This run uses the ASAP7 PDK with modified .lib files. The gates' delay, capacitance and power values were changed, so the results differ from those of the original ASAP7. The other PDK files (.lef, .gds, wire RC) are unchanged.

$ cat src/rtl/enc_event_fifo_if.sv
`default_nettype none
// ============================================================================
// Module      : enc_event_fifo_if
// Description : Encoder-side and consumer-side signals of the encoder event
//               FIFO. The slave modport is the FIFO's view, and the master
//               modport is the environment's view (encoder plus consumer).
// Revision    : 1.0 - initial release
// ============================================================================
interface enc_event_fifo_if #(
  parameter int CODE_W = 3
) ();
  logic [0:CODE_W-1] e;          // encoder code, MSB-first
  logic              v;          // encoder valid
  logic [0:CODE_W-1] out_code;   // FIFO head code (0 when empty)
  logic              out_valid;  // head entry present
  logic              out_ready;  // consumer accepts head

  modport master (
    output e,
    output v,
    output out_ready,
    input  out_code,
    input  out_valid
  );

  modport slave (
    input  e,
    input  v,
    input  out_ready,
    output out_code,
    output out_valid
  );
endinterface
`default_nettype wire

$ cat src/rtl/enc_event_fifo.sv
`default_nettype none
// ============================================================================
// Module      : enc_event_fifo
// Description : Converts the combinational 8-to-3 encoder output into clocked
//               code events. Events are buffered in a small show-ahead FIFO
//               and offered downstream over valid/ready. Optional
//               de-duplication pushes only on a new event. A sticky overflow
//               flag records dropped events.
// Revision    : 1.0 - initial release
// ============================================================================
module enc_event_fifo #(
  parameter int CODE_W = 3,
  parameter int DEPTH  = 4,   // power of two, >= 2
  parameter int AW     = 2    // log2(DEPTH)
) (
  input  logic                  clk,
  input  logic                  rst_n,
  enc_event_fifo_if.slave       bus,
  input  logic                  dedup,
  output logic [AW:0]           count,
  output logic                  full,
  output logic                  empty,
  output logic                  overflow,
  input  logic                  clr_ovf
);

  localparam logic [AW:0]   C_DEPTH = (AW + 1)'(DEPTH);
  localparam logic [AW-1:0] C_PTR_1 = AW'(1);
  localparam logic [AW:0]   C_CNT_1 = (AW + 1)'(1);

  logic [AW-1:0]     wr_ptr_q, wr_ptr_d;
  logic [AW-1:0]     rd_ptr_q, rd_ptr_d;
  logic [AW:0]       count_q, count_d;
  logic              overflow_q, overflow_d;
  logic              prev_v_q, prev_v_d;
  logic [0:CODE_W-1] prev_e_q, prev_e_d;
  logic [0:CODE_W-1] mem_q [DEPTH];

  logic              push_req;
  logic              pop;
  logic              push;

  // Status and head presentation. The head is forced to 0 when the FIFO is
  // empty, so that uninitialised memory never reaches the output.
  assign full          = (count_q == C_DEPTH);
  assign empty         = (count_q == '0);
  assign count         = count_q;
  assign overflow      = overflow_q;
  assign bus.out_valid = ~empty;
  assign bus.out_code  = bus.out_valid ? mem_q[rd_ptr_q] : '0;

  // Event detection, handshake, and next-state computation for all control
  // flops. A full FIFO still accepts a push when the head leaves in the
  // same cycle.
  always_comb begin
    push_req   = dedup ? (bus.v & (~prev_v_q | (bus.e != prev_e_q))) : bus.v;
    pop        = bus.out_valid & bus.out_ready;
    push       = push_req & (~full | pop);

    prev_v_d   = bus.v;
    prev_e_d   = bus.e;
    wr_ptr_d   = push ? (wr_ptr_q + C_PTR_1) : wr_ptr_q;
    rd_ptr_d   = pop  ? (rd_ptr_q + C_PTR_1) : rd_ptr_q;

    count_d    = count_q;
    case ({push, pop})
      2'b10:   count_d = count_q + C_CNT_1;
      2'b01:   count_d = count_q - C_CNT_1;
      default: count_d = count_q;
    endcase

    // A drop in the same cycle as a clear leaves the flag set.
    overflow_d = overflow_q;
    if (clr_ovf)
      overflow_d = 1'b0;
    if (push_req & full & ~pop)
      overflow_d = 1'b1;
  end

  // Control state with asynchronous reset.
  always_ff @(posedge clk or negedge rst_n) begin
    if (!rst_n) begin
      wr_ptr_q   <= '0;
      rd_ptr_q   <= '0;
      count_q    <= '0;
      overflow_q <= 1'b0;
      prev_v_q   <= 1'b0;
      prev_e_q   <= '0;
    end else begin
      wr_ptr_q   <= wr_ptr_d;
      rd_ptr_q   <= rd_ptr_d;
      count_q    <= count_d;
      overflow_q <= overflow_d;
      prev_v_q   <= prev_v_d;
      prev_e_q   <= prev_e_d;
    end
  end

  // Storage array. It is never reset, because only slots below count are
  // ever observed.
  always_ff @(posedge clk) begin
    if (push)
      mem_q[wr_ptr_q] <= bus.e;
  end

endmodule
`default_nettype wire

$ cat src/flat_wrapper.sv
// flat-port wrapper written by rule: the top's interface ports become plain ports
module enc_event_fifo_flat 
#(
  parameter int CODE_W = 3,
  parameter int DEPTH  = 4,                        
  parameter int AW     = 2                  
)
  (clk, rst_n, dedup, count, full, empty, overflow, clr_ovf, bus_e, bus_v, bus_out_ready, bus_out_code, bus_out_valid);
  enc_event_fifo_if #(.CODE_W(CODE_W)) bus_i ();
  input  logic clk;
  input  logic rst_n;
  input  logic dedup;
  output logic [AW:0] count;
  output logic full;
  output logic empty;
  output logic overflow;
  input  logic clr_ovf;
  input wire logic [$bits(bus_i.e)-1:0] bus_e;
  input wire logic [$bits(bus_i.v)-1:0] bus_v;
  input wire logic [$bits(bus_i.out_ready)-1:0] bus_out_ready;
  output wire logic [$bits(bus_i.out_code)-1:0] bus_out_code;
  output wire logic [$bits(bus_i.out_valid)-1:0] bus_out_valid;
  assign bus_i.e = bus_e;
  assign bus_i.v = bus_v;
  assign bus_i.out_ready = bus_out_ready;
  assign bus_out_code = bus_i.out_code;
  assign bus_out_valid = bus_i.out_valid;
  enc_event_fifo #(.CODE_W(CODE_W), .DEPTH(DEPTH), .AW(AW)) u_core (.clk(clk), .rst_n(rst_n), .bus(bus_i), .dedup(dedup), .count(count), .full(full), .empty(empty), .overflow(overflow), .clr_ovf(clr_ovf));
endmodule
$ cat config.mk
export PLATFORM = asap7
export DESIGN_NAME = enc_event_fifo_flat
export DESIGN_NICKNAME = d
export VERILOG_FILES = /design/src/rtl/enc_event_fifo_if.sv /design/src/rtl/enc_event_fifo.sv /design/src/flat_wrapper.sv
export SDC_FILE = /design/constraint.sdc
export NUM_CORES = 1
export LEC_CHECK = 0
export BUFFER_PORTS_ARGS = -buffer_cell BUFx2_ASAP7_75t_R
export CAP_MARGIN = 30
export CORE_ASPECT_RATIO = 2
export CORE_MARGIN = 2
export CORE_UTILIZATION = 50
export CORNER = TC
export DETAILED_ROUTE_END_ITERATION = 10
export MAX_ROUTING_LAYER = M5
export PLACE_DENSITY = 0.75
export REMOVE_ABC_BUFFERS = 1
export SYNTH_ARGS = -nofsm -noshare
export SYNTH_HDL_FRONTEND = slang
export SYNTH_SLANG_ARGS = --single-unit
export TC_NLDM_LIB_FILES = /design/modified/asap7sc7p5t_AO_RVT_TT_nldm_211120.lib /design/modified/asap7sc7p5t_INVBUF_RVT_TT_nldm_220122.lib /design/modified/asap7sc7p5t_OA_RVT_TT_nldm_211120.lib /design/modified/asap7sc7p5t_SIMPLE_RVT_TT_nldm_211120.lib /design/modified/asap7sc7p5t_SEQ_RVT_TT_nldm_220123.lib
$ cat constraint.sdc
# times in ps, capacitances in fF
create_clock -name clk -period 180 [get_ports clk]
set_input_delay 54 -clock clk [delete_from_list [all_inputs] [get_ports clk]]
set_output_delay 54 -clock clk [all_outputs]
set_load 2 [all_outputs]
$ cat asap7_excerpts/config.mk
# Excerpt of asap7/config.mk
# A value set with ?= is a default, which the design's own settings replace.
export DONT_USE_CELLS          = *x1p*_ASAP7* *xp*_ASAP7*
export DONT_USE_CELLS          += SDF* ICG*
export IO_PLACER_H             ?= M4
export IO_PLACER_V             ?= M5
export MIN_ROUTING_LAYER       ?= M2
export MIN_CLK_ROUTING_LAYER   ?= M4
export MAX_ROUTING_LAYER       ?= M7
$ cat asap7_excerpts/tech.lef
# Excerpt of asap7/lef/asap7_tech_1x_201209.lef
LAYER M1
  TYPE ROUTING ;
  DIRECTION VERTICAL ;
  PITCH 0.036 ;
  WIDTH 0.018 ;
END M1
LAYER M2
  TYPE ROUTING ;
  DIRECTION HORIZONTAL ;
  WIDTH 0.018 ;
  PITCH 0.045 0.036 ;
END M2
LAYER M3
  TYPE ROUTING ;
  DIRECTION VERTICAL ;
  PITCH 0.036 ;
  WIDTH 0.018 ;
END M3
LAYER M4
  TYPE ROUTING ;
  DIRECTION HORIZONTAL ;
  PITCH 0.048 ;
  WIDTH 0.024 ;
END M4
LAYER M5
  TYPE ROUTING ;
  DIRECTION VERTICAL ;
  PITCH 0.048 ;
  WIDTH 0.024 ;
END M5
LAYER M6
  TYPE ROUTING ;
  DIRECTION HORIZONTAL ;
  PITCH 0.064 ;
  WIDTH 0.032 ;
END M6
LAYER M7
  TYPE ROUTING ;
  DIRECTION VERTICAL ;
  PITCH 0.064 ;
  WIDTH 0.032 ;
  TYPE ROUTING ;
  DIRECTION VERTICAL ;
END M7
# Excerpt of asap7/lef/asap7sc7p5t_28_R_1x_220121a.lef
SITE asap7sc7p5t
  CLASS CORE ;
  SIZE 0.054 BY 0.270 ;
END asap7sc7p5t
$ cat asap7_excerpts/setRC.tcl
# Excerpt of asap7/setRC.tcl
# kohm/um and fF/um, for estimates until the routed wires are extracted.
set_layer_rc -layer M2 -resistance 4.62311E-02 -capacitance 1.84542E-01
set_layer_rc -layer M3 -resistance 3.63251E-02 -capacitance 1.53955E-01
set_layer_rc -layer M4 -resistance 2.03083E-02 -capacitance 1.89434E-01
set_layer_rc -layer M5 -resistance 1.93005E-02 -capacitance 1.71593E-01
set_layer_rc -layer M6 -resistance 1.18619E-02 -capacitance 1.76146E-01
set_layer_rc -layer M7 -resistance 1.25311E-02 -capacitance 1.47030E-01
set_wire_rc -signal -resistance 3.23151E-02 -capacitance 1.73323E-01
set_wire_rc -clock -resistance 5.13971E-02 -capacitance 1.44549E-01
$ cat asap7_excerpts/modified/cells.lib
/* modified .lib: these are not the original PDK's values */
/* An excerpt, not the whole library; the values are the modified ones that the flow read. It holds,
   for a selection of cell families, the type with the most instances after synthesis of run 1. It
   also covers part of the worst setup path after layout of run 1. Some of that path's arcs have
   their delay table, with only the index points near the path's slews and loads. Where several
   tables fit an arc's edges, the slowest sets its delay; tables that set no delay on this path are
   left out. Further tables are examples, with their first few index points only. Units and nominal
   conditions, the same in each file, are given once. Everything else is left out. */
/* /design/modified/asap7sc7p5t_AO_RVT_TT_nldm_211120.lib (modified) */
library (asap7sc7p5t_AO_RVT_TT_nldm_211120) {
  delay_model : table_lookup;
  capacitive_load_unit (1,ff);
  leakage_power_unit : "1pW";
  time_unit : "1ps";
  voltage_unit : "1V";
  input_threshold_pct_fall : 50;
  input_threshold_pct_rise : 50;
  nom_voltage : 0.7;
  output_threshold_pct_fall : 50;
  output_threshold_pct_rise : 50;
  slew_lower_threshold_pct_fall : 10;
  slew_lower_threshold_pct_rise : 10;
  slew_upper_threshold_pct_fall : 90;
  slew_upper_threshold_pct_rise : 90;
  lu_table_template (delay_template_7x7_x1) {
    variable_1 : input_net_transition;
    variable_2 : total_output_net_capacitance;
  }
  power_lut_template (power_template_7x7_x1) {
    variable_1 : input_transition_time;
    variable_2 : total_output_net_capacitance;
  }
  cell (AO21x1_ASAP7_75t_R) {
    area : 0.08748;
    leakage_power () {
      value : 174.72;
    }
    pin (Y) {
      direction : output;
      function : "(A1 * A2) + (B)";
      timing () {
        related_pin : "A1";
        timing_sense : positive_unate;
        timing_type : combinational;
        cell_rise (delay_template_7x7_x1) {
          index_1 ("5, 10, 20");
          index_2 ("0.72, 1.44, 2.88");
          values ( \
            "13.9677, 16.7091, 21.6907", \
            "14.8958, 17.6359, 22.6129", \
            "16.6006, 19.3436, 24.3308" \
          );
        }
      }
      internal_power () {
        related_pin : "B";
        when : "(!A1 * !A2)";
        rise_power (power_template_7x7_x1) {
          index_1 ("5, 10, 20");
          index_2 ("0.72, 1.44");
          values ( \
            "0.121286, 0.126151", \
            "0.116294, 0.120884", \
            "0.111403, 0.115272" \
          );
        }
      }
    }
    pin (A1) {
      direction : input;
      capacitance : 0.572706;
    }
    pin (A2) {
      direction : input;
      capacitance : 0.587121;
    }
    pin (B) {
      direction : input;
      capacitance : 0.587859;
    }
  }
}
/* /design/modified/asap7sc7p5t_INVBUF_RVT_TT_nldm_220122.lib (modified) */
library (asap7sc7p5t_INVBUF_RVT_TT_nldm_211120) {
  lu_table_template (delay_template_7x7_x1) {
    variable_1 : input_net_transition;
    variable_2 : total_output_net_capacitance;
  }
  cell (BUFx2_ASAP7_75t_R) {
    area : 0.0729;
    leakage_power () {
      value : 335.608;
    }
    pin (Y) {
      direction : output;
      function : "A";
    }
    pin (A) {
      direction : input;
      capacitance : 0.464823;
    }
  }
  cell (BUFx6f_ASAP7_75t_R) {
    area : 0.1458;
    pin (Y) {
      direction : output;
      function : "A";
      timing () {
        related_pin : "A";
        timing_sense : positive_unate;
        timing_type : combinational;
        cell_rise (delay_template_7x7_x1) {
          index_1 ("10, 20");
          index_2 ("5.76, 11.52");
          values ( \
            "13.1855, 16.1665", \
            "15.4925, 18.4612" \
          );
        }
        cell_fall (delay_template_7x7_x1) {
          index_1 ("5, 10");
          index_2 ("2.88, 5.76");
          values ( \
            "11.0991, 12.673", \
            "12.3801, 13.9553" \
          );
        }
      }
    }
    pin (A) {
      direction : input;
      capacitance : 1.0465;
    }
  }
  cell (INVx1_ASAP7_75t_R) {
    area : 0.04374;
    leakage_power () {
      value : 117.154;
    }
    pin (Y) {
      direction : output;
      function : "!A";
      timing () {
        related_pin : "A";
        timing_sense : negative_unate;
        timing_type : combinational;
        cell_rise (delay_template_7x7_x1) {
          index_1 ("10, 20");
          index_2 ("0.72, 1.44, 2.88");
          values ( \
            "7.91642, 10.5705, 15.7547", \
            "10.5498, 13.8944, 19.2598" \
          );
        }
      }
    }
    pin (A) {
      direction : input;
      capacitance : 0.564134;
    }
  }
}
/* /design/modified/asap7sc7p5t_OA_RVT_TT_nldm_211120.lib (modified) */
library (asap7sc7p5t_OA_RVT_TT_nldm_211120) {
  lu_table_template (delay_template_7x7_x1) {
    variable_1 : input_net_transition;
    variable_2 : total_output_net_capacitance;
  }
  cell (OA211x2_ASAP7_75t_R) {
    area : 0.11664;
    pin (Y) {
      direction : output;
      function : "(A1 * B * C) + (A2 * B * C)";
      timing () {
        related_pin : "B";
        timing_sense : positive_unate;
        timing_type : combinational;
        when : "(A1 * A2 * C)";
        cell_fall (delay_template_7x7_x1) {
          index_1 ("5, 10");
          index_2 ("1.44, 2.88");
          values ( \
            "27.0193, 30.1063", \
            "28.3633, 31.4761" \
          );
        }
      }
    }
    pin (A1) {
      direction : input;
      capacitance : 0.483211;
    }
    pin (A2) {
      direction : input;
      capacitance : 0.511739;
    }
    pin (B) {
      direction : input;
      capacitance : 0.389874;
    }
    pin (C) {
      direction : input;
      capacitance : 0.400409;
    }
  }
  cell (OA21x2_ASAP7_75t_R) {
    area : 0.10206;
    leakage_power () {
      value : 254.285;
    }
    pin (Y) {
      direction : output;
      function : "(A1 * B) + (A2 * B)";
      timing () {
        related_pin : "A1";
        timing_sense : positive_unate;
        timing_type : combinational;
        cell_fall (delay_template_7x7_x1) {
          index_1 ("10, 20");
          index_2 ("1.44, 2.88");
          values ( \
            "19.3399, 22.0171", \
            "21.2831, 23.9571" \
          );
        }
      }
    }
    pin (A1) {
      direction : input;
      capacitance : 0.549137;
    }
    pin (A2) {
      direction : input;
      capacitance : 0.579042;
    }
    pin (B) {
      direction : input;
      capacitance : 0.566927;
    }
  }
}
/* /design/modified/asap7sc7p5t_SIMPLE_RVT_TT_nldm_211120.lib (modified) */
library (asap7sc7p5t_SIMPLE_RVT_TT_nldm_211120) {
  lu_table_template (delay_template_7x7_x1) {
    variable_1 : input_net_transition;
    variable_2 : total_output_net_capacitance;
  }
  power_lut_template (power_template_7x7_x1) {
    variable_1 : input_transition_time;
    variable_2 : total_output_net_capacitance;
  }
  cell (AND4x1_ASAP7_75t_R) {
    area : 0.10206;
    leakage_power () {
      value : 128.058;
    }
    pin (Y) {
      direction : output;
      function : "(A * B * C * D)";
      timing () {
        related_pin : "A";
        timing_sense : positive_unate;
        timing_type : combinational;
        cell_rise (delay_template_7x7_x1) {
          index_1 ("5, 10");
          index_2 ("0.72, 1.44, 2.88");
          values ( \
            "16.1139, 18.6378, 22.9089", \
            "16.8045, 19.3501, 23.5896" \
          );
        }
      }
    }
    pin (A) {
      direction : input;
      capacitance : 0.517319;
    }
    pin (B) {
      direction : input;
      capacitance : 0.480693;
    }
    pin (C) {
      direction : input;
      capacitance : 0.477894;
    }
    pin (D) {
      direction : input;
      capacitance : 0.493968;
    }
  }
  cell (NAND2x1_ASAP7_75t_R) {
    area : 0.08748;
    leakage_power () {
      value : 248.161;
    }
    pin (Y) {
      direction : output;
      function : "(!A) + (!B)";
      timing () {
        related_pin : "B";
        timing_sense : negative_unate;
        timing_type : combinational;
        cell_fall (delay_template_7x7_x1) {
          index_1 ("5, 10, 20, 40");
          index_2 ("0.72, 1.44");
          values ( \
            "4.30472, 5.71545", \
            "5.37486, 6.78117", \
            "6.74243, 8.65181", \
            "8.51644, 11.1535" \
          );
        }
      }
      internal_power () {
        related_pin : "B";
        rise_power (power_template_7x7_x1) {
          index_1 ("5, 10, 20");
          index_2 ("0.72, 1.44");
          values ( \
            "0.207468, 0.215721", \
            "0.199306, 0.205772", \
            "0.191231, 0.196151" \
          );
        }
      }
    }
    pin (A) {
      direction : input;
      capacitance : 1.0892;
    }
    pin (B) {
      direction : input;
      capacitance : 1.08936;
    }
  }
  cell (NOR2x1_ASAP7_75t_R) {
    area : 0.08748;
    leakage_power () {
      value : 108.323;
    }
    pin (Y) {
      direction : output;
      function : "(!A * !B)";
      timing () {
        related_pin : "A";
        timing_sense : negative_unate;
        timing_type : combinational;
        cell_rise (delay_template_7x7_x1) {
          index_1 ("5, 10");
          index_2 ("0.72, 1.44, 2.88");
          values ( \
            "8.54645, 11.13, 16.2197", \
            "9.93105, 12.535, 17.6512" \
          );
        }
      }
    }
    pin (A) {
      direction : input;
      capacitance : 1.08147;
    }
    pin (B) {
      direction : input;
      capacitance : 1.09855;
    }
  }
  cell (OR3x1_ASAP7_75t_R) {
    area : 0.08748;
    leakage_power () {
      value : 276.602;
    }
    pin (Y) {
      direction : output;
      function : "(A) + (B) + (C)";
      timing () {
        related_pin : "A";
        timing_sense : positive_unate;
        timing_type : combinational;
        cell_rise (delay_template_7x7_x1) {
          index_1 ("5, 10");
          index_2 ("0.72, 1.44");
          values ( \
            "9.44634, 11.6191", \
            "10.6361, 12.8048" \
          );
        }
      }
    }
    pin (A) {
      direction : input;
      capacitance : 0.63883;
    }
    pin (B) {
      direction : input;
      capacitance : 0.597307;
    }
    pin (C) {
      direction : input;
      capacitance : 0.597616;
    }
  }
  cell (TIEHIx1_ASAP7_75t_R) {
    area : 0.04374;
    leakage_power () {
      value : 2.23592;
    }
    pin (H) {
      direction : output;
      function : "1";
    }
  }
  cell (XNOR2x1_ASAP7_75t_R) {
    area : 0.17496;
    leakage_power () {
      value : 532.077;
    }
    pin (Y) {
      direction : output;
      function : "(A * B) + (!A * !B)";
      timing () {
        related_pin : "A";
        timing_sense : positive_unate;
        timing_type : combinational;
        when : "B";
        cell_rise (delay_template_7x7_x1) {
          index_1 ("5, 10");
          index_2 ("0.72, 1.44, 2.88");
          values ( \
            "19.6321, 21.8453, 25.3767", \
            "21.0942, 23.21, 26.8226" \
          );
        }
      }
    }
    pin (A) {
      direction : input;
      capacitance : 1.80828;
    }
    pin (B) {
      direction : input;
      capacitance : 1.80446;
    }
  }
}
/* /design/modified/asap7sc7p5t_SEQ_RVT_TT_nldm_220123.lib (modified) */
library (asap7sc7p5t_SEQ_RVT_TT_nldm_220123) {
  lu_table_template (delay_template_7x7) {
    variable_1 : input_net_transition;
    variable_2 : total_output_net_capacitance;
  }
  power_lut_template (passive_power_template_7x1) {
    variable_1 : input_transition_time;
  }
  cell (DFFASRHQNx1_ASAP7_75t_R) {
    area : 0.37908;
    leakage_power () {
      value : 776.213;
    }
    pin (QN) {
      direction : output;
      function : "IQN";
      timing () {
        related_pin : "CLK";
        timing_sense : non_unate;
        timing_type : rising_edge;
        cell_fall (delay_template_7x7) {
          index_1 ("20, 40, 80");
          index_2 ("0.72, 1.44");
          values ( \
            "39.0219, 42.9875", \
            "42.8694, 46.8397", \
            "48.4446, 52.4281" \
          );
        }
      }
    }
    pin (CLK) {
      direction : input;
      capacitance : 0.476786;
      internal_power () {
        when : "(!D * !RESETN * !SETN * !QN)";
        rise_power (passive_power_template_7x1) {
          index_1 ("5, 10");
          values ( \
            "0.320417, 0.31693" \
          );
        }
      }
    }
    pin (D) {
      direction : input;
      capacitance : 0.578529;
    }
    pin (RESETN) {
      direction : input;
      capacitance : 0.761984;
    }
    pin (SETN) {
      direction : input;
      capacitance : 1.11183;
    }
    ff (IQN,IQNN) {
      clear : "!SETN";
      clocked_on : "CLK";
      next_state : "!D";
      preset : "!RESETN";
    }
  }
}
The following results are with the modified .lib, not the original.
# Word level (Yosys, flattened, before mapping)
# Memory sizes are Yosys's and may differ from the RTL's.
# Index checks and enable logic that the tools add are counted.
# word_totals
ff_bits,12
latchBits,0
mem_bits_rw,12
romBits,0
elab_cells,36
mem_count,1
# classes
addsub,4
n_mul,0
div,0
order_cmp,0
eq_ne,4
shift,0
muxes,7
bitwise,11
n_reduce_logical,3
# memory_table
name,words,width,rd,rd_ports_with_merged_regs,write_ports,line,source
u_core.mem_q,4,3,1,0,1,enc_event_fifo.sv:37,logic [0:CODE_W-1] mem_q [DEPTH];
# op_table
operator,n
3-bit one-hot mux with 2 select lines,1
1-bit bitwise AND,5
1-bit two-way mux,5
"2-bit by 1-bit adder with 2-bit output, second input constant",2
1-bit inverter,4
2-bit nonzero test,2
"3-bit by 1-bit adder with 3-bit output, second input constant",1
"3-bit equality test, second input constant",1
3-bit zero test,1
3-bit two-way mux,1
3-bit inequality test,1
"3-bit by 1-bit subtractor with 3-bit output, second input constant",1
"2-bit by 1-bit equality test with 1-bit output, second input constant",1
"2-bit equality test, second input constant",1
1-bit bitwise OR,2

# Longest topological paths before layout
# Gate-level depths: netlist of run 1.
# depth
ltp_word,7
ltp_mapped,7
ltp_nobuf,5

# Worst setup path after synthesis of run 1
# No wires, ideal clock.
# synth_timing
path_type,input -> register
start,input bus_e[1]
end,"register u_core.count_q[1], in the netlist u_core.count[1]"
setup_ps,16.3
arrival_time_ps,174.9
required_ps,163.7
setup_slack_ps,-11.2
stages,6
cell_sequence,XNOR2x1 OR5x1 BUFx6f NAND2x1 AO21x2 XNOR2x1
# synth_between
elab_chain_len,7
# synth_rtl
element,line,source
start: declaration,flat_wrapper.sv:18,input wire logic [$bits(bus_i.e)-1:0] bus_e;
3-bit inequality test *,enc_event_fifo.sv:56,push_req = dedup ? (bus.v & (~prev_v_q | (bus.e != prev_e_q))) : bus.v;
1-bit bitwise OR *,enc_event_fifo.sv:56,
1-bit bitwise AND *,enc_event_fifo.sv:56,
1-bit two-way mux *,enc_event_fifo.sv:56,
1-bit bitwise AND *,enc_event_fifo.sv:58,push = push_req & (~full | pop);
2-bit by 1-bit equality test with 1-bit output / 2-bit equality test (equally long branches),enc_event_fifo.sv:66,"case ({push, pop})"
3-bit one-hot mux with 2 select lines / 2-bit nonzero test (equally long branches),--,
end signal: assignment,enc_event_fifo.sv:92,count_q <= count_d;
end: declaration,enc_event_fifo.sv:33,"logic [AW:0] count_q, count_d;"
# Every way passes the cells marked *; elsewhere a longest branch is shown, timed or not.
# A chain may end at the register's enable or synchronous reset.

# Final worst setup path of run 1
# layout_timing
start,register u_core.rd_ptr_q[0]
end,output bus_out_code[1]
# layout_between
elab_chain_len,2
# layout_rtl
element,line,source
start: declaration,enc_event_fifo.sv:32,"logic [AW-1:0] rd_ptr_q, rd_ptr_d;"
start signal: assignment,enc_event_fifo.sv:91,rd_ptr_q <= rd_ptr_d;
memory read 4 x 3 bit,--,
3-bit two-way mux,enc_event_fifo.sv:50,assign bus.out_code = bus.out_valid ? mem_q[rd_ptr_q] : '0;
end: declaration,flat_wrapper.sv:21,output wire logic [$bits(bus_i.out_code)-1:0] bus_out_code;
# No other way between the ends.

# The excerpt's cells in the synthesized netlist of run 1
# synth_cell_usage
cell_type,n,area_um2
INVx1,17,0.744
DFFASRHQNx1,12,4.549
AO21x1,12,1.050
NAND2x1,10,0.875
NOR2x1,10,0.875
BUFx2,8,0.583
OA21x2,7,0.714
OA211x2,6,0.700
AND4x1,6,0.612
XNOR2x1,4,0.700
OR3x1,2,0.175
BUFx6f,1,0.146
TIEHIx1,1,0.044
other types (13),31,5.774
total,127,17.540

# Cell delays on the worst setup path of the routed design of run 1
# Loads are pin plus wire capacitance. Wire resistance can move a delay away from a plain table lookup.
# layout_launch
path_type,register -> output
launch_clk_at_ps,33.7
# layout_path_arcs
cell_type,arc,edges,wire_delay_in_ps,input_slew_ps,output_load_fF,cell_delay_ps
DFFASRHQNx1,CLK -> QN,rise -> fall,0.0,29.1,1.40,44.5
INVx1,A -> Y,fall -> rise,0.1,18.5,1.08,11.7
BUFx6f,A -> Y,rise -> rise,0.0,13.3,6.16,13.7
NAND2x1,B -> Y,rise -> fall,1.3,10.6,0.82,5.6
OA211x2,B -> Y,fall -> fall,0.1,6.8,0.97,26.5
OA21x2,A1 -> Y,fall -> fall,0.1,10.5,1.13,18.8
BUFx6f,A -> Y,fall -> fall,0.1,7.8,2.21,11.4
# layout_capture
arrival_time_ps,167.9
required_ps,126.0
setup_slack_ps,-41.9

The following results are with the modified .lib, not the original.
==> results.py, run 1 <==
metrics = {
    "clock_network": {
        "clkTransAtPathRegs_ps": 29,
        "hold_buffers": 0,
        "clock-sinks": 24,
        "cts_buffers": 3,
        "h-tree-depth": 1,
        "cts_tree": "built",
        "clk_latency_ps": 34,
        "clockBufferDepth": 2,
        "root_buffer": "BUFx2",
    },
    "logic_synthesis": {
        "syn_inst": 127,
        "synth_top_area_cell": "DFFASRHQNx1",
        "synth_most_common_cell": "INVx1",
        "asyncSetResetFlopFracSynth_pct": 50.0,
        "ys_types": 26,
        "ys_ff_latch": 24,
        "syn-cell-area_um2": 17.5,
        "synthTopCellsByArea": "DFFASRHQNx1, DFFHQNx1, AO21x1, NAND2x1, NOR2x1",
        "yosysWarnings": 1,
        "synth_common_cells": "INVx1, AO21x1, DFFASRHQNx1, DFFHQNx1",
        "netlist.area_leader.share_pct": 25.9,
        "yosysSeqAreaShare_pct": 45.9,
        "synthFlopType": "DFFHQNx1",
        "syn_area_per_cell_um2": 0.138,
    },
    "power_and_ir_drop": {
        "pwr-share-seq_pct": 33.3,
        "p_leak_nw": 42.1,
        "power.density_nw_per_um2": 44700,
        "switching_share_pct": 30.8,
        "combPwrFrac_pct": 59.0,
        "switchingPower_mw": 0.334,
        "p_int_mw": 0.751,
        "vdd_ir_drop_max_mv": 14.5,
        "p_clk_share_pct": 7.7,
    },
    "detailed_routing": {
        "drt_iter0_drc": 34,
        "vias": 1317,
        "avgRoutedWirePerCell_um": 1.63,
        "vias_per_cell": 5.56,
        "first_pass_iters": 2,
        "drt-total-wl_um": 387,
        "ant_nets": 0,
        "wl_m2_um": 111,
        "m3RoutedLength_um": 221,
        "routed-wl-m4_um": 34,
        "route.detailed.drc": 0,
    },
    "worst_hold_path": {
        "hold_path_class": "in2async",
    },
    "timing": {
        "rsz0062_at_grt": "true",
        "finalSetupTns_ps": -160,
        "fin_ws_ps": -41.9,
        "finalHoldWorstSlack_ps": 18.7,
        "period_minus_slack_ps": 222,
        "slew_headroom_pct": 87.9,
        "worst_pin_slew_ps": 38.8,
        "finClkSkew_ps": 3.41,
        "hold_violations": 0,
        "maxSlewViolCount": 0,
        "setup_viol": 9,
        "post-route-period-util_pct": 123,
        "fmax_mhz": 4510,
    },
    "floorplan": {
        "die_area_um2": 101,
        "core-area_um2": 33.2,
        "start_util_pct": 52.8,
        "io_pins": 19,
        "die-width_um": 8.19,
        "die_h_um": 12.4,
        "fp-row-count": 30,
    },
    "critical_path": {
        "crit_slowest_cell": "DFFASRHQNx1",
        "slowest_delay_ps": 44,
        "critPathMaxFanout": 7,
        "critPathLaunchType": "flop",
        "crit_required_ps": 126,
        "path_cells": "INVx1 > BUFx6f > NAND2x1 > OA211x2 > OA21x2 > BUFx6f",
        "cp_num_buf_inv": 3,
        "path_class": "reg2out",
        "cp.arrival_ps": 168,
        "cp_top_family": "compound AO/OA/AOI/OAI gates",
        "end_kind": "output pin",
        "cp_common_cell": "BUFx6f",
    },
    "place": {
        "port_buffers": 18,
        "dpl.hpwl_um": 303,
        "gpl.final_weighted_congestion": 0.669,
    },
    "finish": {
        "nNetsFinal": 187,
        "fillers": 165,
        "area_growth_pct": 38.2,
        "drive_gt1_share_pct": 44.6,
        "antenna-diode-count": 0,
    },
    "run": {
        "drv_cap": 0,
    },
    "outcome": {
        "status": "complete, but fails checks",
        "violations": "setup timing",
    },
    "global_route": {
        "grt_start_max_net_pins": 14,
        "grt_pass1_wl_um": 609,
        "overflow": 0,
        "grt_usage_pct": 6.16,
        "grt_pass1_vias": 1335,
    },
}
==> path summary, 6_finish.rpt <==
kind	from	endpoint	slack, ps	depth (start not counted)
worst max-delay path	u_core.rd_ptr_q[0]	bus_out_code[1]	-42	6
worst min-delay path	rst_n	u_core.prev_e_q[0]	19	1
worst max register to register	u_core.prev_e_q[0]	u_core.count[1]	-3	6
worst min register to register	u_core.overflow	u_core.overflow	38	1
max in group asynchronous	rst_n	u_core.prev_e_q[2]	148	1
min in group clk	bus_v	u_core.prev_v_q	23	1
==> per-stage QoR <==
step | area [um^2] | cells | setup WS (ps) | power (mW) | utilization [%]
3_3_place_gp | 21.9 | 224 | -26.7 | 0.848 | 65.9
3_5_place_dp | 21.9 | 224 | -31.3 | 0.858 | 65.9
2_1_floorplan | 17.3 | 129 | -18.9 | 0.697 | -
5_1_grt | 24.2 | 237 | -48.3 | 1.12 | 72.9
6_report | 24.2 | 237 | -41.9 | 1.08 | 72.9
4_1_cts | 23.8 | 237 | -41.9 | 1.06 | 71.6
==> power groups by stage <==
stage	combinational (mW)	clock, mW	sequential (mW)
finish	0.640	0.0837	0.362
global route	0.663	0.0893	0.366
CTS	0.614	0.0839	0.361
detailed placement	0.483	0	0.375
global placement	0.475	0	0.373
floorplan	0.307	0	0.391
==> state kept, by name, summed over array words and instances (netlist names) <==
name,cells
u_core.rd_ptr_q,2
u_core.mem_q,12
u_core.prev_e_q,3
u_core.prev_v_q,1
u_core.overflow,1
u_core.wr_ptr_q,2
u_core.count,3
==> worst reg2reg max path, delay by kind of cell (launching register included) <==
| family | cells | stage delay, ps |
|---|---|---|
| xor gates and xnor gates | 2 | 47 |
| and+or+nand+nor | 2 | 44 |
| AOI/OAI and AO/OA | 1 | 20 |
| DFF | 1 | 47 |
| buffers and inverters | 1 | 16 |
==> placed cells by master, fill, tap and decap left out, types with 6 or more instances in the layout <==
cell / n
DFFHQNx1: 12
OA21x2: 7
BUFx6f: 12
INVx1: 14
NOR2x1: 9
AO21x1: 12
OA211x2: 6
TIEHIx1: 12
BUFx3: 23
BUFx2: 12
DFFASRHQNx1: 12
NAND2x1: 7
==> metal layers <==
metal	global-route usage, %	up-vias	share of wire [%]
M7	-	-	0
M6	-	0	0
M5	2.08	0	5.2
M4	1.97	20	8.8
M3	11.4	81	57
M2	7.31	716	29
M1	-	500	-
==> what timing repair did <==
item                                   in CTS  in global routing
setup endpoints to repair                  20                 23
cloned                                      0                  0
resized for setup                          24                 15
setup buffers                               9                  2
endpoints found under the hold margin       0                  0
pin swaps                                  10                 10
==> cells by family after synthesis <==
| kind of cell | Yosys count | share of synthesized area [%] |
|---|---|---|
| buf+inv | 26 | 8.40 |
| simple gates | 40 | 21.4 |
| other cells | 1 | 0.249 |
| flops | 24 | 45.9 |
| compound gates | 29 | 17.3 |
| xor+xnor | 7 | 6.73 |
==> area by class of cell <==
type | instances | area [um^2] | share of cell area (%)
multi-input combinational | 76 | 8.31 | 34.3
timing repair buffer | 44 | 4.42 | 18.2
sequential | 24 | 8.05 | 33.2
tap | 60 | 1.75 | 7.22
tie | 12 | 0.525 | 2.16
clock buffer | 4 | 0.335 | 1.38
inverter | 17 | 0.860 | 3.55
Power figures use the tool's default switching activity.
==> inputs of run 2 (changes only) <==
--- a/config.mk
+++ b/config.mk
@@ -7,10 +7,10 @@
 export LEC_CHECK = 0
 export BUFFER_PORTS_ARGS = -buffer_cell BUFx2_ASAP7_75t_R
 export CAP_MARGIN = 30
-export CORE_ASPECT_RATIO = 2
 export CORE_MARGIN = 2
 export CORE_UTILIZATION = 50
 export CORNER = TC
+export CTS_BUF_LIST = BUFx4_ASAP7_75t_R BUFx8_ASAP7_75t_R BUFx16f_ASAP7_75t_R
 export DETAILED_ROUTE_END_ITERATION = 10
 export MAX_ROUTING_LAYER = M5
 export PLACE_DENSITY = 0.75
The following results are with the modified .lib, not the original.
==> run 2 against run 1 <==
Net effect: clock power up 18%; clock-buffer cell count stayed put; the run still ends with setup timing unresolved; critical endpoint is now bus_out_code[2]; setup slack better by 1.6 ps; largest power group unchanged; critical path type unchanged; utilization rose by 1.0 points.
==> results.py, run 2 (synthesized netlist as in run 1, its figures left out) <==
metrics = {
    "critical_path": {
        "crit_required_ps": 126,
        "crit_slowest_cell": "DFFASRHQNx1",
        "r2r_slack_ps": -2,
        "cp.arrival_ps": 166,
        "slowest_delay_ps": 44,
        "path_class": "reg2out",
        "critPathLaunchType": "flop",
        "end_kind": "output pin",
        "cp_common_cell": "BUFx6f",
        "critPathMaxFanout": 6,
        "cp_num_buf_inv": 3,
        "path_cells": "INVx2 > BUFx6f > NAND2x1 > OA211x2 > OA21x2 > BUFx6f",
        "cp_top_family": "compound AO/OA/AOI/OAI gates",
    },
    "timing": {
        "fin_ws_ps": -40.3,
        "hold_violations": 0,
        "fmax_mhz": 4540,
        "maxSlewViolCount": 0,
        "post-route-period-util_pct": 122,
        "period_minus_slack_ps": 220,
        "finalSetupTns_ps": -173,
        "rsz0062_at_grt": "true",
        "setup_viol": 14,
        "worst_pin_slew_ps": 38.3,
        "slew_headroom_pct": 88.0,
        "finClkSkew_ps": 2.08,
    },
    "place": {
        "dpl.hpwl_um": 273,
        "dp.cells": 208,
        "port_buffers": 18,
        "gpl.final_weighted_congestion": 0.562,
    },
    "floorplan": {
        "fp-row-count": 21,
        "die_area_um2": 98.4,
        "io_pins": 19,
        "die-width_um": 9.92,
        "start_util_pct": 53.0,
        "die_h_um": 9.92,
        "core-area_um2": 33.1,
    },
    "finish": {
        "largest_reg_flops": 12,
        "layout_commonest_cell": "BUFx3",
        "antenna-diode-count": 0,
        "mostFrequentLayoutCells": "BUFx3, BUFx6f",
        "area_growth_pct": 39.4,
        "multi_input_area_um2": 8.33,
        "largest-register": "u_core.mem_q",
        "nNetsFinal": 191,
        "fillers": 150,
        "drive_gt1_share_pct": 47.0,
        "register_area_um2": 8.05,
        "layoutNonFillerInstCount": 223,
    },
    "global_route": {
        "overflow": 0,
        "grt_start_max_net_pins": 14,
        "grt_usage_pct": 5.95,
        "grt_pass1_vias": 1239,
        "grt_pass1_wl_um": 589,
    },
    "detailed_routing": {
        "drt-total-wl_um": 359,
        "first_pass_iters": 2,
        "ant_nets": 0,
        "routed-wl-m4_um": 24,
        "wl_m2_um": 133,
        "drt_iter0_drc": 33,
        "avgRoutedWirePerCell_um": 1.61,
        "vias": 1295,
        "vias_per_cell": 5.81,
        "route.detailed.drc": 0,
        "m3RoutedLength_um": 187,
    },
    "outcome": {
        "status": "complete, but fails checks",
        "violations": "setup timing",
    },
    "clock_network": {
        "cts_buffers": 3,
        "root_buffer": "BUFx4",
        "hold_buffers": 0,
        "clock-sinks": 24,
        "clk_latency_ps": 37,
        "h-tree-depth": 1,
        "clockBufferDepth": 2,
        "clkTransAtPathRegs_ps": 18,
        "cts_tree": "built",
    },
    "power_and_ir_drop": {
        "p_leak_nw": 45.9,
        "vdd_ir_drop_max_mv": 29.9,
        "power.density_nw_per_um2": 46300,
    },
    "worst_hold_path": {
        "hold_path_class": "in2async",
    },
    "run": {
        "drv_cap": 0,
    },
}
run 2: changes by cell type in the layout (fill, tap and decap cells not counted), moves of 2 or more:
| cell | delta |
|---|---|
| BUFx6f | +5 |
| BUFx4 | +4 |
| BUFx2 | -3 |
| INVx2 | +3 |
| INVx1 | -2 |
run 2: path summary, 6_finish.rpt:
kind / start / to / cells past startpoint
min in group clk: bus_v / u_core.prev_v_q / 1
setup reg to reg: u_core.count[2] / u_core.mem_q[1][1] / 7
hold reg to reg: u_core.overflow / u_core.overflow / 1
max in group asynchronous: rst_n / u_core.rd_ptr_q[0] / 1
setup / recovery: u_core.rd_ptr_q[0] / bus_out_code[2] / 6
hold / removal: rst_n / u_core.count[1] / 1
run 2: power by group:
part	internal, mW	total, mW	leakage [nW]	switching (mW)
clock network	0.0524	0.0989	1.17	0.0465
registers	0.316	0.365	13.1	0.0495
logic	0.430	0.669	31.6	0.239
total	0.798	1.13	45.9	0.335
run 2: final cells by class:
class                   count  share of cell area [%]
multi-input cells          76                    34.0
flip-flops and latches     24                    32.9
repair buffers             48                    20.7
well taps                  42                    5.01
inverters                  17                    3.52
tie cells                  12                    2.15
clock buffers               4                    1.67
run 2: metrics by stage:
| stage | total power [mW] | area [um^2] | hold slack [ps] | utilization, % | setup slack [ps] |
|---|---|---|---|---|---|
| finish | 1.13 | 24.5 | 18.2 | 73.9 | -40.3 |
| global route | 1.17 | 24.5 | 17.5 | 73.9 | -45.6 |
| CTS | 1.07 | 23.4 | 18.9 | 70.8 | -40.1 |
| detailed placement | 0.863 | 21.5 | 39.1 | 65.2 | -29.3 |
| global placement | 0.856 | 21.5 | 38.2 | 65.2 | -25.4 |
| floorplan | 0.697 | 17.3 | 37.1 | - | -18.9 |
run 2: per-layer routing:
metal / part of all wire, % / GRT usage, % / up-vias
M1: - / - / 508
M2: 37 / 9.81 / 700
M3: 52 / 9.31 / 70
M4: 6.7 / 1.52 / 17
M5: 3.3 / 1.50 / 0
M6: 0 / - / 0
M7: 0 / - / -
run 2: what timing repair did:
action | 4_1_cts | 5_1_grt
setup buffers | 7 | 5
pin swaps | 10 | 11
endpoints found under the setup margin | 22 | 23
resized for setup | 28 | 15
